<file path="src/rtl/prg_pkg.sv">
// Shared encodings for the pseudo-random stream generator: mode, FSM states, common tap masks.
package prg_pkg;

  localparam logic MODE_FIB = 1'b0;
  localparam logic MODE_GAL = 1'b1;

  typedef enum logic [0:0] {
    IDLE = 1'b0,
    RUN  = 1'b1
  } prg_state_e;

  localparam logic [7:0]  DEFAULT_POLY_8  = 8'hB8;
  localparam logic [15:0] DEFAULT_POLY_16 = 16'hE801;
  localparam logic [31:0] DEFAULT_POLY_32 = 32'h8020_0003;

endpackage

</file>
<file path="src/rtl/prg_lfsr_step.sv">
// One combinational LFSR shift in either Fibonacci or Galois form.
module prg_lfsr_step
  import prg_pkg::*;
#(
  parameter int WIDTH = 16
) (
  input  logic [WIDTH-1:0] s,
  input  logic [WIDTH-1:0] poly,
  input  logic             mode,
  output logic [WIDTH-1:0] s_next
);

  always_comb begin
    s_next = '0;
    if (mode == MODE_GAL) begin
      s_next = (s >> 1) ^ (s[0] ? poly : '0);
    end else begin
      s_next = {^(s & poly), s[WIDTH-1:1]};
    end
  end

endmodule

</file>
<file path="src/rtl/prg_lfsr_stream.sv">
// LFSR word source on a valid/ready stream with runtime seed/poly/mode loading
// and zero-state lock-up recovery.
module prg_lfsr_stream
  import prg_pkg::*;
#(
  parameter int               WIDTH        = 16,
  parameter logic [WIDTH-1:0] DEFAULT_POLY = 16'hE801,
  parameter int               STEPS        = 1
) (
  input  logic             clk,
  input  logic             rst,
  input  logic             enable,
  input  logic             seed_valid,
  output logic             seed_ready,
  input  logic [WIDTH-1:0] seed,
  input  logic [WIDTH-1:0] poly,
  input  logic             mode,
  output logic             out_valid,
  input  logic             out_ready,
  output logic [WIDTH-1:0] rand_data,
  output logic             lockup
);

  localparam logic [0:0]       ST_IDLE = IDLE;
  localparam logic [0:0]       ST_RUN  = RUN;
  localparam logic [WIDTH-1:0] ONE     = WIDTH'(1);

  logic [0:0]       state;
  logic [WIDTH-1:0] lfsr;
  logic [WIDTH-1:0] poly_r;
  logic             mode_r;
  logic [WIDTH-1:0] chain [0:STEPS];
  logic [WIDTH-1:0] adv;
  logic             load;
  logic             hs;

  // STEPS shifts unrolled in series; chain[STEPS] is the next word
  assign chain[0] = lfsr;
  for (genvar g = 0; g < STEPS; g++) begin : g_step
    prg_lfsr_step #(.WIDTH(WIDTH)) u_step (
      .s      (chain[g]),
      .poly   (poly_r),
      .mode   (mode_r),
      .s_next (chain[g+1])
    );
  end
  assign adv = chain[STEPS];

  assign out_valid  = (state == ST_RUN);
  assign rand_data  = lfsr;
  assign seed_ready = (state == ST_IDLE) || out_ready;
  assign load       = seed_valid && seed_ready;
  assign hs         = out_valid && out_ready;

  // A load takes priority over the advance; the seed becomes the next word
  always_ff @(posedge clk or posedge rst) begin
    if (rst) begin
      state  <= ST_IDLE;
      lfsr   <= ONE;
      poly_r <= DEFAULT_POLY;
      mode_r <= MODE_FIB;
      lockup <= 1'b0;
    end else if (load) begin
      lfsr   <= (seed == '0) ? ONE : seed;
      poly_r <= (poly == '0) ? DEFAULT_POLY : poly;
      mode_r <= mode;
      lockup <= 1'b0;
      state  <= ST_RUN;
    end else if (hs) begin
      if (adv == '0) begin
        lfsr   <= ONE;
        lockup <= 1'b1;
      end else begin
        lfsr <= adv;
      end
      state <= enable ? ST_RUN : ST_IDLE;
    end else if (state == ST_IDLE && enable) begin
      state <= ST_RUN;
    end
  end

endmodule

</file>
<file path="config.mk">
export PLATFORM = asap7
export DESIGN_NAME = prg_lfsr_stream
export DESIGN_NICKNAME = d
export VERILOG_FILES = /design/src/rtl/prg_pkg.sv /design/src/rtl/prg_lfsr_step.sv /design/src/rtl/prg_lfsr_stream.sv
export SDC_FILE = /design/constraint.sdc
export NUM_CORES = 1
export LEC_CHECK = 0
export BUFFER_PORTS_ARGS = -buffer_cell BUFx3_ASAP7_75t_R
export CORE_ASPECT_RATIO = 2
export CORE_MARGIN = 1.5
export CORE_UTILIZATION = 47
export CORNER = BC
export DETAILED_ROUTE_END_ITERATION = 12
export GPL_TIMING_DRIVEN = 0
export PLACE_DENSITY = 0.7
export SYNTH_ARGS = -nofsm -noshare
export SYNTH_HDL_FRONTEND = slang
export SYNTH_SLANG_ARGS = --single-unit
</file>
<file path="constraint.sdc">
# times in ps, capacitances in fF
create_clock -name clk -period 275 [get_ports clk]
set_input_delay 13.75 -clock clk [delete_from_list [all_inputs] [get_ports clk]]
set_output_delay 13.75 -clock clk [all_outputs]
set_load 2 [all_outputs]
</file>
# Word-level counts from Yosys, hierarchy flattened
# Index checks and enable logic that the tools add are counted.
# word_totals
out_inout_bits,19
reg_bits,35
rom_bits,0
word_cells,34
latch_bits,0
mem_count,0
ramBits,0
inputBits,38
# op_classes
n_mul,0
shifts,0
reduce_logical,12
magnitude_cmp,0
eq_ne,0
n_mux,14
n_bitwise,3
addsub,0
n_div,0
# op_table
operator,n
$mux W16,7
$logic_not A16 Y1,3
$and A16 B16 Y16,1
$reduce_xor A16 Y1,1
$xor A15 B16 Y16,1
$mux W1,7
$reduce_bool A2 Y1,2
$logic_and A1 B1 Y1,3
$reduce_bool A3 Y1,1
$reduce_and A2 Y1,1
$logic_or A1 B1 Y1,1
$not A1 Y1,1

# Logic depth before layout (Yosys ltp)
# Gate-level depths: netlist of run 1.
# logic_depth
depth_word,7
mapped_depth,9
depth_no_buf,8

# Modules after synthesis
# Synthesis of run 1 repeated with hierarchy kept, for this count alone.
# unflattened
hier_cells,267
area_unflattened_um2,35.036
# by_module_without_submodules
mod,area_each_um2,cells_each,instances,seq_area_each_um2
prg_lfsr_stream,26.856,200,1,13.268
prg_lfsr_step,8.179,67,1,0.000

# Worst setup path before layout of run 1
# OpenSTA, ideal clock, no wires.
# synth_path
path_kind,reg-to-reg
startpoint,register mode_r
endpoint,"register lfsr[0], in the netlist rand_data[0]"
required_time_ps,260.5
slack_ps,34.0
synth_period_minus_slack_ps,241.0
path_stages_with_launch,9
arrival_ps,226.5
setup_ps,14.5
n_path_buf,1
cell_sequence,DFFASRHQNx1 -> BUFx2 -> OR4x1 -> AO21x1 -> OA211x2 -> AO221x1 -> NOR2x1 -> AND5x1 -> OR3x2
# synth_via
elab_chain_len,5
# synth_lines
element,line_no,source
start: declaration,prg_lfsr_stream.sv:31,logic mode_r;
start signal: assignment,prg_lfsr_stream.sv:66,mode_r <= mode;
$mux W16 (*),prg_lfsr_step.sv:15,if (mode == MODE_GAL) begin
$logic_not A16 Y1,prg_lfsr_stream.sv:70,if (adv == '0) begin
$mux W16 (*),prg_lfsr_stream.sv:70,
$mux W16 (*),prg_lfsr_stream.sv:69,end else if (hs) begin
$mux W16 (*),prg_lfsr_stream.sv:63,end else if (load) begin
end signal: assignment,prg_lfsr_stream.sv:64,lfsr <= (seed == '0) ? ONE : seed;
end signal: assignment,prg_lfsr_stream.sv:74,lfsr <= adv;
end: declaration,prg_lfsr_stream.sv:29,logic [WIDTH-1:0] lfsr;
# Mark *: on every way between the ends. The rest lies on a longest branch, timed or not. The select of a mux whose other input is x is not followed.
# A chain may end at the register's enable or synchronous reset.

# Worst setup path after layout of run 1
# Same ends and word-level chain as after synthesis.

==> results of run 1 <==
synth_stat cells, drive strengths merged, types with 2 or more instances:
library cell,instances
DFFASRHQN,35
OR3,34
INV,30
BUF,23
XNOR2,20
NAND2,18
NOR2,17
OA21,16
AO221,13
AND3,12
AO21,11
OAI21,8
OR5,8
AND2,7
OR2,7
XOR2,7
OR4,6
AOI211,4
AOI21,3
AO22,2
AO32,2
AO33,2
OA211,2
power by group through the flow:
| stage | clock network, mW | logic (mW) | registers [mW] |
|---|---|---|---|
| finish | 0.152 | 0.489 | 0.234 |
| CTS | 0.153 | 0.486 | 0.234 |
| global placement | 0 | 0.465 | 0.237 |
| global route | 0.159 | 0.506 | 0.236 |
| detailed placement | 0 | 0.467 | 0.238 |
| floorplan | 0 | 0.383 | 0.233 |
metal layers:
metal	GRT usage (%)	routed length, um	vias to the layer above
M1	-	-	1279
M2	16.5	332	1894
M3	21.0	595	250
M4	2.15	83	41
M5	3.29	52	0
M6	0	0	0
M7	0	0	-
state kept, by name, summed over array words and instances, names as in the netlist:
| register | flops |
|---|---|
| poly_r | 16 |
| out_valid | 1 |
| rand_data | 16 |
| mode_r | 1 |
| lockup | 1 |
worst max-delay path, cell delays in order (launching register included):
cell and delay (ps):
DFFASRHQNx1 59, BUFx2 36, OR4x1 32, AO21x1 16, OA211x2 27, AO221x1 25, NOR2x1 13, AND5x1 31
OR3x2 12
worst max-delay path by stage:
stage	cells past startpoint	to
3_3_place_gp	8	rand_data[0]
2_1_floorplan	8	rand_data[0]
3_5_place_dp	8	rand_data[0]
6_report	8	rand_data[0]
4_1_cts	8	rand_data[0]
5_1_grt	8	rand_data[0]
cells by family (layout without fill, tap and decap cells):
family | count (synthesis) | count (layout) | synth area share, %
xor gates and xnor gates | 27 | 27 | 11.3
DFF | 35 | 35 | 34.5
buffers and inverters | 53 | 172 | 8.23
AOI/OAI and AO/OA | 64 | 64 | 19.9
and+or+nand+nor | 110 | 110 | 26.0
other | 1 | 35 | 0.114
cell type report:
type | count | area share (%)
Multi-Input combinational cell | 201 | 41.8
Sequential cell | 35 | 25.3
Timing Repair Buffer | 112 | 17.1
Tap cell | 92 | 5.11
Buffer | 23 | 3.50
Tie cell | 35 | 2.92
Inverter | 30 | 2.53
Clock buffer | 7 | 1.75
what timing repair did:
item | in CTS | in global routing
hold buffers | 56 | 1
endpoints found under the setup margin | 0 | 0
setup buffers | 0 | 0
endpoints found under the hold margin | 32 | 1
==> flow_summary.json, run 1 <==
{
  "critPathMaxFanout": 10,
  "clockPowerShare_pct": 17.4,
  "worst_pin_slew_ps": 241,
  "ctsLongestPathBuffers": 2,
  "stdcell_area_sq_um": 52.5,
  "design_power_total_uw": 875,
  "max_cap_viol_count": 0,
  "drc": 0,
  "initial_core_util_pct": 48.6,
  "cp-start-kind": "flip-flop",
  "ys_types": 30,
  "drive_above_1_share_pct": 46.5,
  "maxSlewHeadroom_pct": 24.8,
  "utilization_pct": 66.3,
  "r2r_cells": 8,
  "yosysTopAreaCell": "DFFASRHQNx1",
  "synthTopCellsByArea": "DFFASRHQNx1 35%, XNOR2x2 8.3%, OR3x1 7.5%",
  "finalMaxSlewViolations": 0,
  "cts-htree-levels": 2,
  "synth_top_area_share_pct": 34.5,
  "clock_sinks": 35,
  "hold_viol": 0,
  "placed_cell_area_sq_um": 47.4,
  "cts_made_buffers": 5,
  "multi_input_area_sq_um": 22.0,
  "ys_async_sr_fraction_pct": 100,
  "routed_via_density": 6.47,
  "fin_tns_setup_ps": 0,
  "worst_r2r_endpoint": "rand_data[0]",
  "ctsResizeCount": 0,
  "reg2reg_slack_ps": 9,
  "min_path_type": "in -> reg",
  "fin_cells": 535,
  "clk_pin_slew_worst_paths_ps": 16,
  "r2r_start": "mode_r",
  "setup_violations": 0,
  "wl_um": 1060,
  "place_ws_ps": 15.6,
  "p_seq_share_pct": 26.7,
  "regArea_sq_um": 13.3,
  "switching_power_uw": 318,
  "portBuffers": 55,
  "setup_slack_ps": 9.14,
  "swShare_pct": 36.4,
  "ys_warn_count": 1,
  "peakVddDrop_mv": 4.56,
  "fp-row-count": 46,
  "post-route-min-period_ps": 266,
  "pwr-share-comb_pct": 55.9,
  "track_usage_pct": 8.96,
  "rsz0062_at_grt": "no",
  "clock_skew_ps": 2.56,
  "synthesis.area_sq_um": 38.4,
  "ys_dominant_reg_cell": "DFFASRHQNx1",
  "period_share_pct": 96.7,
  "run_status": "finished, final reports clean",
  "critPathArrivalTime_ps": 295,
  "grt_overflow": 0,
  "final_cell_mix": "77 x BUFx2, 56 x BUFx3, 35 x DFFASRHQNx1, 35 x TIEHIx1, 33 x OR3x1",
  "dieArea_sq_um": 148,
  "initialDrtViolationCount": 83,
  "ys_seq_area_share_pct": 34.5,
  "antenna_cells": 0,
  "die_h_um": 15.8,
  "worstHoldStart": "seed[6]",
  "p_per_area_nw_per_um2": 16700,
  "io-pin-count": 57,
  "vias": 3464,
  "drtPass1Iterations": 4,
  "syn_inst": 290,
  "cts-root-buf": "BUFx4",
  "hpwl_um": 803,
  "tritoncts": "done",
  "ant_nets": 0,
  "timing.hold.ws_ps": 2.66,
  "grt_pass1_vias": 3309,
  "dp.cells": 471,
  "power.internal_uw": 557,
  "layout_commonest_cell": "BUFx2",
  "grt_pass1_wl_um": 1650,
  "leakage_nw": 28.5,
  "critPathKind": "reg -> reg",
  "cp-startpoint": "mode_r",
  "layout.nets": 481,
  "clock.fmax_mhz": 3760,
  "endpoint_kind": "flip-flop",
  "fillers": 472,
  "wire_per_inst_um": 1.99,
  "clk_latency_ps": 42,
  "hold_depth": 3,
  "fp.dieW_um": 9.39,
  "syn_avg_cell_area_sq_um": 0.133,
  "gp_congestion": 0.539,
  "min_to": "rand_data[6]",
  "area_growth_pct": 36.6,
  "grt_max_degree": 36,
  "fp.coreArea_sq_um": 79.1,
  "cp.required_ps": 304,
  "synth_seq_cells": 35
}
Note: power is estimated with default switching activity, not from simulation.
==> run 2, diff against run 1 <==
CORE_UTILIZATION = 30   (was 47)
PLACE_DENSITY = 0.49   (was 0.7)
==> run 2 against run 1 <==
  * Sequential power about the same
  * Setup slack worse by 2.9 ps
  * Hold slack worse by 1.6 ps
  * First-iteration DRC count down 9.6%
  * Count of clock-buffer cells in the layout unchanged
  * Wire length up 10%
  * Cell count up 4.7%
  * Combinational power about the same
  * Fmax down 1.1%
  * Design area up 1.3%
==> flow_summary.json, run 2 (synthesis gave the netlist of run 1 again) <==
{
  "run_status": "finished, final reports clean",
  "layout_commonest_cell": "BUFx2",
  "pwr-share-comb_pct": 56.1,
  "slowest_stage": "DFFASRHQNx1",
  "wire_per_inst_um": 2.09,
  "dieArea_sq_um": 209,
  "clockPowerShare_pct": 17.0,
  "worst_pin_slew_ps": 245,
  "endpoint": "rand_data[0]",
  "p_per_area_nw_per_um2": 16400,
  "initial_core_util_pct": 30.9,
  "max_cap_viol_count": 0,
  "period_share_pct": 97.7,
  "reg2reg_slack_ps": 6,
  "hpwl_um": 927,
  "fin_tns_setup_ps": 0,
  "clock_sinks": 35,
  "worst-path-buf-inv": 1,
  "swShare_pct": 37.1,
  "rsz0062_at_grt": "no",
  "drc": 0,
  "peakVddDrop_mv": 3.45,
  "antenna_cells": 0,
  "clk_latency_ps": 43,
  "routed_via_density": 6.03,
  "p_seq_share_pct": 26.9,
  "tritoncts": "done",
  "track_usage_pct": 6.77,
  "worst_r2r_endpoint": "rand_data[0]",
  "critPathArrivalTime_ps": 301,
  "drtPass1Iterations": 4,
  "fp.dieW_um": 11.0,
  "clock_skew_ps": 2.76,
  "io-pin-count": 57,
  "stdcell_area_sq_um": 53.2,
  "endpoint_kind": "flip-flop",
  "ctsResizeCount": 0,
  "ant_nets": 0,
  "critPathMaxFanout": 10,
  "fp-row-count": 58,
  "clock.fmax_mhz": 3720,
  "r2r_cells": 8,
  "grt_overflow": 0,
  "path_depth": 8,
  "cp_cell_sequence": "BUFx2 -> OR4x1 -> AO21x1 -> OA211x2 -> AO221x1 -> NOR2x1 -> AND5x1 -> OR3x2",
  "r2r_start": "mode_r",
  "drive_above_1_share_pct": 46.6,
  "min_path_type": "in -> reg",
  "cp-startpoint": "mode_r",
  "critPathMaxStageDelay_ps": 62,
  "vias": 3379,
  "area_growth_pct": 38.4,
  "finalMaxSlewViolations": 0,
  "wl_um": 1170,
  "post-route-min-period_ps": 269,
  "postCtsSetupBuffers": 0,
  "critPathKind": "reg -> reg",
  "cts-htree-levels": 2,
  "initialDrtViolationCount": 75,
  "cp-start-kind": "flip-flop",
  "grt_pass1_vias": 3139,
  "power.internal_uw": 547,
  "maxSlewHeadroom_pct": 23.3,
  "fp.coreArea_sq_um": 124,
  "cp_top_family": "simple AND/OR/NAND/NOR gates",
  "design_power_total_uw": 870,
  "grt_pass1_wl_um": 1760,
  "ctsLongestPathBuffers": 2,
  "cp.required_ps": 307,
  "die_h_um": 19.0,
  "final_cell_mix": "78 x BUFx2, 56 x BUFx3, 35 x DFFASRHQNx1, 35 x TIEHIx1, 33 x OR3x1",
  "setup_violations": 0,
  "cts_made_buffers": 5,
  "leakage_nw": 28.4,
  "switching_power_uw": 322,
  "portBuffers": 55,
  "clk_pin_slew_worst_paths_ps": 19,
  "cts-root-buf": "BUFx4",
  "grt_max_degree": 36,
  "placed_cell_area_sq_um": 48.1,
  "gp_congestion": 0.567,
  "layout.nets": 481,
  "hold_viol": 0,
  "timing.hold.ws_ps": 1.06
}
==> run 2: worst reg2reg max path: stages (launching register included) <==
cell and delay (ps):
DFFASRHQNx1 62, BUFx2 37, OR4x1 35, AO21x1 16
OA211x2 26, AO221x1 26, NOR2x1 13, AND5x1 32
OR3x2 13
==> run 2: worst min path at each step <==
stage / start / depth (start not counted) / slack [ps] / to
final: seed_valid / 3 / 1 / rand_data[15]
after CTS: seed[7] / 3 / 0.4 / rand_data[7]
after floorplan: poly[4] / 1 / 19 / poly_r[4]
after global placement: poly[14] / 2 / 30 / poly_r[14]
after global routing: seed[7] / 3 / 0.5 / rand_data[7]
after detailed placement: poly[6] / 2 / 30 / poly_r[6]
==> run 2: power by group through the flow <==
| stage | Clock (mW) | Sequential (mW) | Combinational, mW |
|---|---|---|---|
| 2_1_floorplan | 0 | 0.233 | 0.383 |
| 3_3_place_gp | 0 | 0.238 | 0.470 |
| 3_5_place_dp | 0 | 0.238 | 0.471 |
| 4_1_cts | 0.150 | 0.234 | 0.490 |
| 5_1_grt | 0.155 | 0.236 | 0.509 |
| 6_report | 0.148 | 0.234 | 0.488 |
==> run 2: repair_timing <==
item / 4_1_cts / 5_1_grt
hold buffers: 56 / 1
endpoints found under the hold margin: 32 / 1
setup endpoints to repair: 0 / 0
==> run 2: metal layers <==
metal  share of wire [%]  track usage [%]  up-vias  wire length (um)
M1                     -                -     1280                 -
M5                   3.9             2.24        0                46
M6                     0                0        0                 0
M4                   6.5             1.77       42                76
M7                     0                0        -                 0
M3                    57             16.1      208               662
M2                    33             12.2     1849               385
==> run 2: area by class of cell <==
| cell class | count | area, sq um |
|---|---|---|
| Multi-Input combinational cell | 201 | 22.0 |
| Tap cell | 116 | 3.38 |
| Clock buffer | 7 | 0.816 |
| Clock inverter | 1 | 0.0875 |
| Sequential cell | 35 | 13.3 |
| Tie cell | 35 | 1.53 |
| Buffer | 23 | 1.84 |
| Fill cell | 694 | 71.1 |
| Timing Repair Buffer | 112 | 8.97 |
| Inverter | 30 | 1.33 |
==> run 2: metrics by stage <==
| stage | setup slack, ps | utilization [%] | std cells |
|---|---|---|---|
| after detailed placement | 10.4 | 38.7 | 495 |
| after global routing | 1.66 | 42.8 | 560 |
| final | 6.24 | 42.8 | 560 |
| after global placement | 11.2 | 38.7 | 495 |
| after floorplan | 34.0 | - | 324 |
| after CTS | 9.27 | 42.7 | 559 |
==> run 3, diff against run 2 <==
ABC_AREA = 1   (was not set)
GPL_ROUTABILITY_DRIVEN = 0   (was not set)
PLACE_DENSITY = 0.5   (was 0.49)
==> run 3 against run 2 <==
  * Utilization is 1.1 points higher
  * Largest cell class unchanged
  * First-iteration DRC count down 23%
  * Sequential power rose by 3%
  * Via count is 19% lower
  * Cell count decreased by 8.2%
  * Wire length down 24%
  * Synthesized cell count fell by 15%
==> flow_summary.json, run 3 <==
{
  "critPathArrivalTime_ps": 250,
  "finalMaxSlewViolations": 0,
  "worst_pin_slew_ps": 230,
  "period_share_pct": 80.5,
  "cts-root-buf": "BUFx4",
  "clock_sinks": 35,
  "initialDrtViolationCount": 58,
  "yosysTopAreaCell": "DFFASRHQNx1",
  "syn_avg_cell_area_sq_um": 0.138,
  "die_h_um": 18.1,
  "ys_warn_count": 1,
  "setup_violations": 0,
  "max_cap_viol_count": 0,
  "ys_types": 26,
  "clock_skew_ps": 2.61,
  "r2r_cells": 9,
  "hpwl_um": 715,
  "synthesis.area_sq_um": 34.0,
  "leakage_nw": 24.9,
  "hold_depth": 3,
  "cts_made_buffers": 5,
  "critPathMaxFanout": 10,
  "synthTopCellsByArea": "DFFASRHQNx1 39%, XOR2x2 12%, NOR2x1 9.3%",
  "vias": 2721,
  "layout.nets": 441,
  "endpoint_kind": "flip-flop",
  "ys_dominant_reg_cell": "DFFASRHQNx1",
  "ctsLongestPathBuffers": 2,
  "cts-htree-levels": 2,
  "ys_async_sr_fraction_pct": 100,
  "area_growth_pct": 43.6,
  "cp-start-kind": "flip-flop",
  "yosysMostFrequentCell": "INVx1",
  "wl_um": 891,
  "track_usage_pct": 5.84,
  "utilization_pct": 43.8,
  "antenna_cells": 0,
  "grt_pass1_vias": 2770,
  "synth_top_area_share_pct": 39.0,
  "clock.fmax_mhz": 4520,
  "p_per_area_nw_per_um2": 16800,
  "critPathKind": "reg -> reg",
  "reg2reg_slack_ps": 54,
  "drtPass1Iterations": 2,
  "drc": 0,
  "cp.required_ps": 304,
  "routed_via_density": 5.29,
  "post-route-min-period_ps": 221,
  "final_cell_mix": "67 x BUFx2, 56 x BUFx3, 40 x INVx1",
  "fin_tns_setup_ps": 0,
  "syn_inst": 247,
  "grt_overflow": 0,
  "portBuffers": 56,
  "clk_latency_ps": 42,
  "synth_seq_cells": 35,
  "wire_per_inst_um": 1.73,
  "io-pin-count": 57,
  "fp.dieW_um": 10.5,
  "grt_pass1_wl_um": 1380,
  "ys_seq_area_share_pct": 39.0,
  "grt_max_degree": 36,
  "initial_core_util_pct": 30.5,
  "rsz0062_at_grt": "no",
  "hold_viol": 0,
  "min_path_type": "in -> reg",
  "drive_above_1_share_pct": 41.3,
  "synthTopCellsByCount": "40 x INVx1, 36 x NOR2x1, 35 x DFFASRHQNx1",
  "clk_pin_slew_worst_paths_ps": 16,
  "fp.coreArea_sq_um": 111,
  "tritoncts": "done",
  "ant_nets": 0,
  "fp-row-count": 55,
  "layout_commonest_cell": "BUFx2",
  "peakVddDrop_mv": 3.53,
  "dieArea_sq_um": 190,
  "run_status": "finished, final reports clean",
  "maxSlewHeadroom_pct": 28.2,
  "postCtsSetupBuffers": 0
}
## run 3: cell types whose count changed after synthesis, moves of 7 or more
cell,previous run,this run
OA21x2,16,0
NOR2x1,17,36
OR3x1,33,0
OR5x1,8,1
BUFx2,20,7
XOR2x2,7,26
INVx1,29,40
XNOR2x2,20,2
## run 3: per-stage QoR
stage | cell area (sq um) | worst slack, ps | total power, mW | std cells | hold slack (ps)
detailed placement | 43.6 | 55.5 | 0.662 | 447 | 21.5
global placement | 43.6 | 55.8 | 0.661 | 447 | 21.3
floorplan | 35.5 | 74.0 | 0.567 | 281 | 9.29
finish | 48.9 | 53.7 | 0.818 | 514 | 1.89
global route | 48.9 | 49.5 | 0.849 | 514 | 0.110
CTS | 48.7 | 54.2 | 0.823 | 512 | 0.129
## run 3: cell type report
| class | instances | area, sq um |
|---|---|---|
| buffer | 9 | 0.919 |
| clock buffer | 8 | 0.933 |
| fill | 626 | 62.6 |
| inverter | 42 | 1.88 |
| multi-input combinational | 160 | 17.9 |
| sequential | 35 | 13.3 |
| tap | 110 | 3.21 |
| tie | 35 | 1.53 |
| timing repair buffer | 115 | 9.20 |
## run 3: where the power goes
part / leakage [nW] / internal, mW / switching, mW
Combinational: 20.1 / 0.225 / 0.208
Sequential: 4.06 / 0.208 / 0.0320
Clock: 0.728 / 0.0806 / 0.0644
Total: 24.9 / 0.514 / 0.305
## run 3: critical path, stage by stage, from the launching register on
cell and delay, ps:
DFFASRHQNx1 55, NOR2x2 26, BUFx12f 22, NAND2x1 9, XOR2x2 28, AND4x1 24
NAND2x1 11, NOR2x2 10, AOI21x1 9, OAI21x1 10
## run 3: routing by layer
layer	track usage (%)	wire length [um]
M2	10.3	304
M6	0	0
M4	1.38	44
M3	13.9	506
M7	0	0
M5	2.37	36
## run 3: cell families after synthesis
family	synth area share, %
simple gates	23.7
xor+xnor	13.7
buf+inv	8.23
flops	39.0
other cells	0.129
compound gates	15.3
## run 3: timing repair
action | 4_1_cts | 5_1_grt
hold endpoints to repair | 34 | 2
hold buffers | 57 | 2
gates resized for setup | 0 | 0
## run 3: worst paths after layout
check	from	to
hold reg to reg	poly_r[0]	poly_r[0]
hold / removal	seed[2]	rand_data[2]
min in group asynchronous	rst	rand_data[13]
setup / recovery	rand_data[0]	rand_data[0]
max in group asynchronous	rst	poly_r[0]
setup reg to reg	rand_data[0]	rand_data[0]
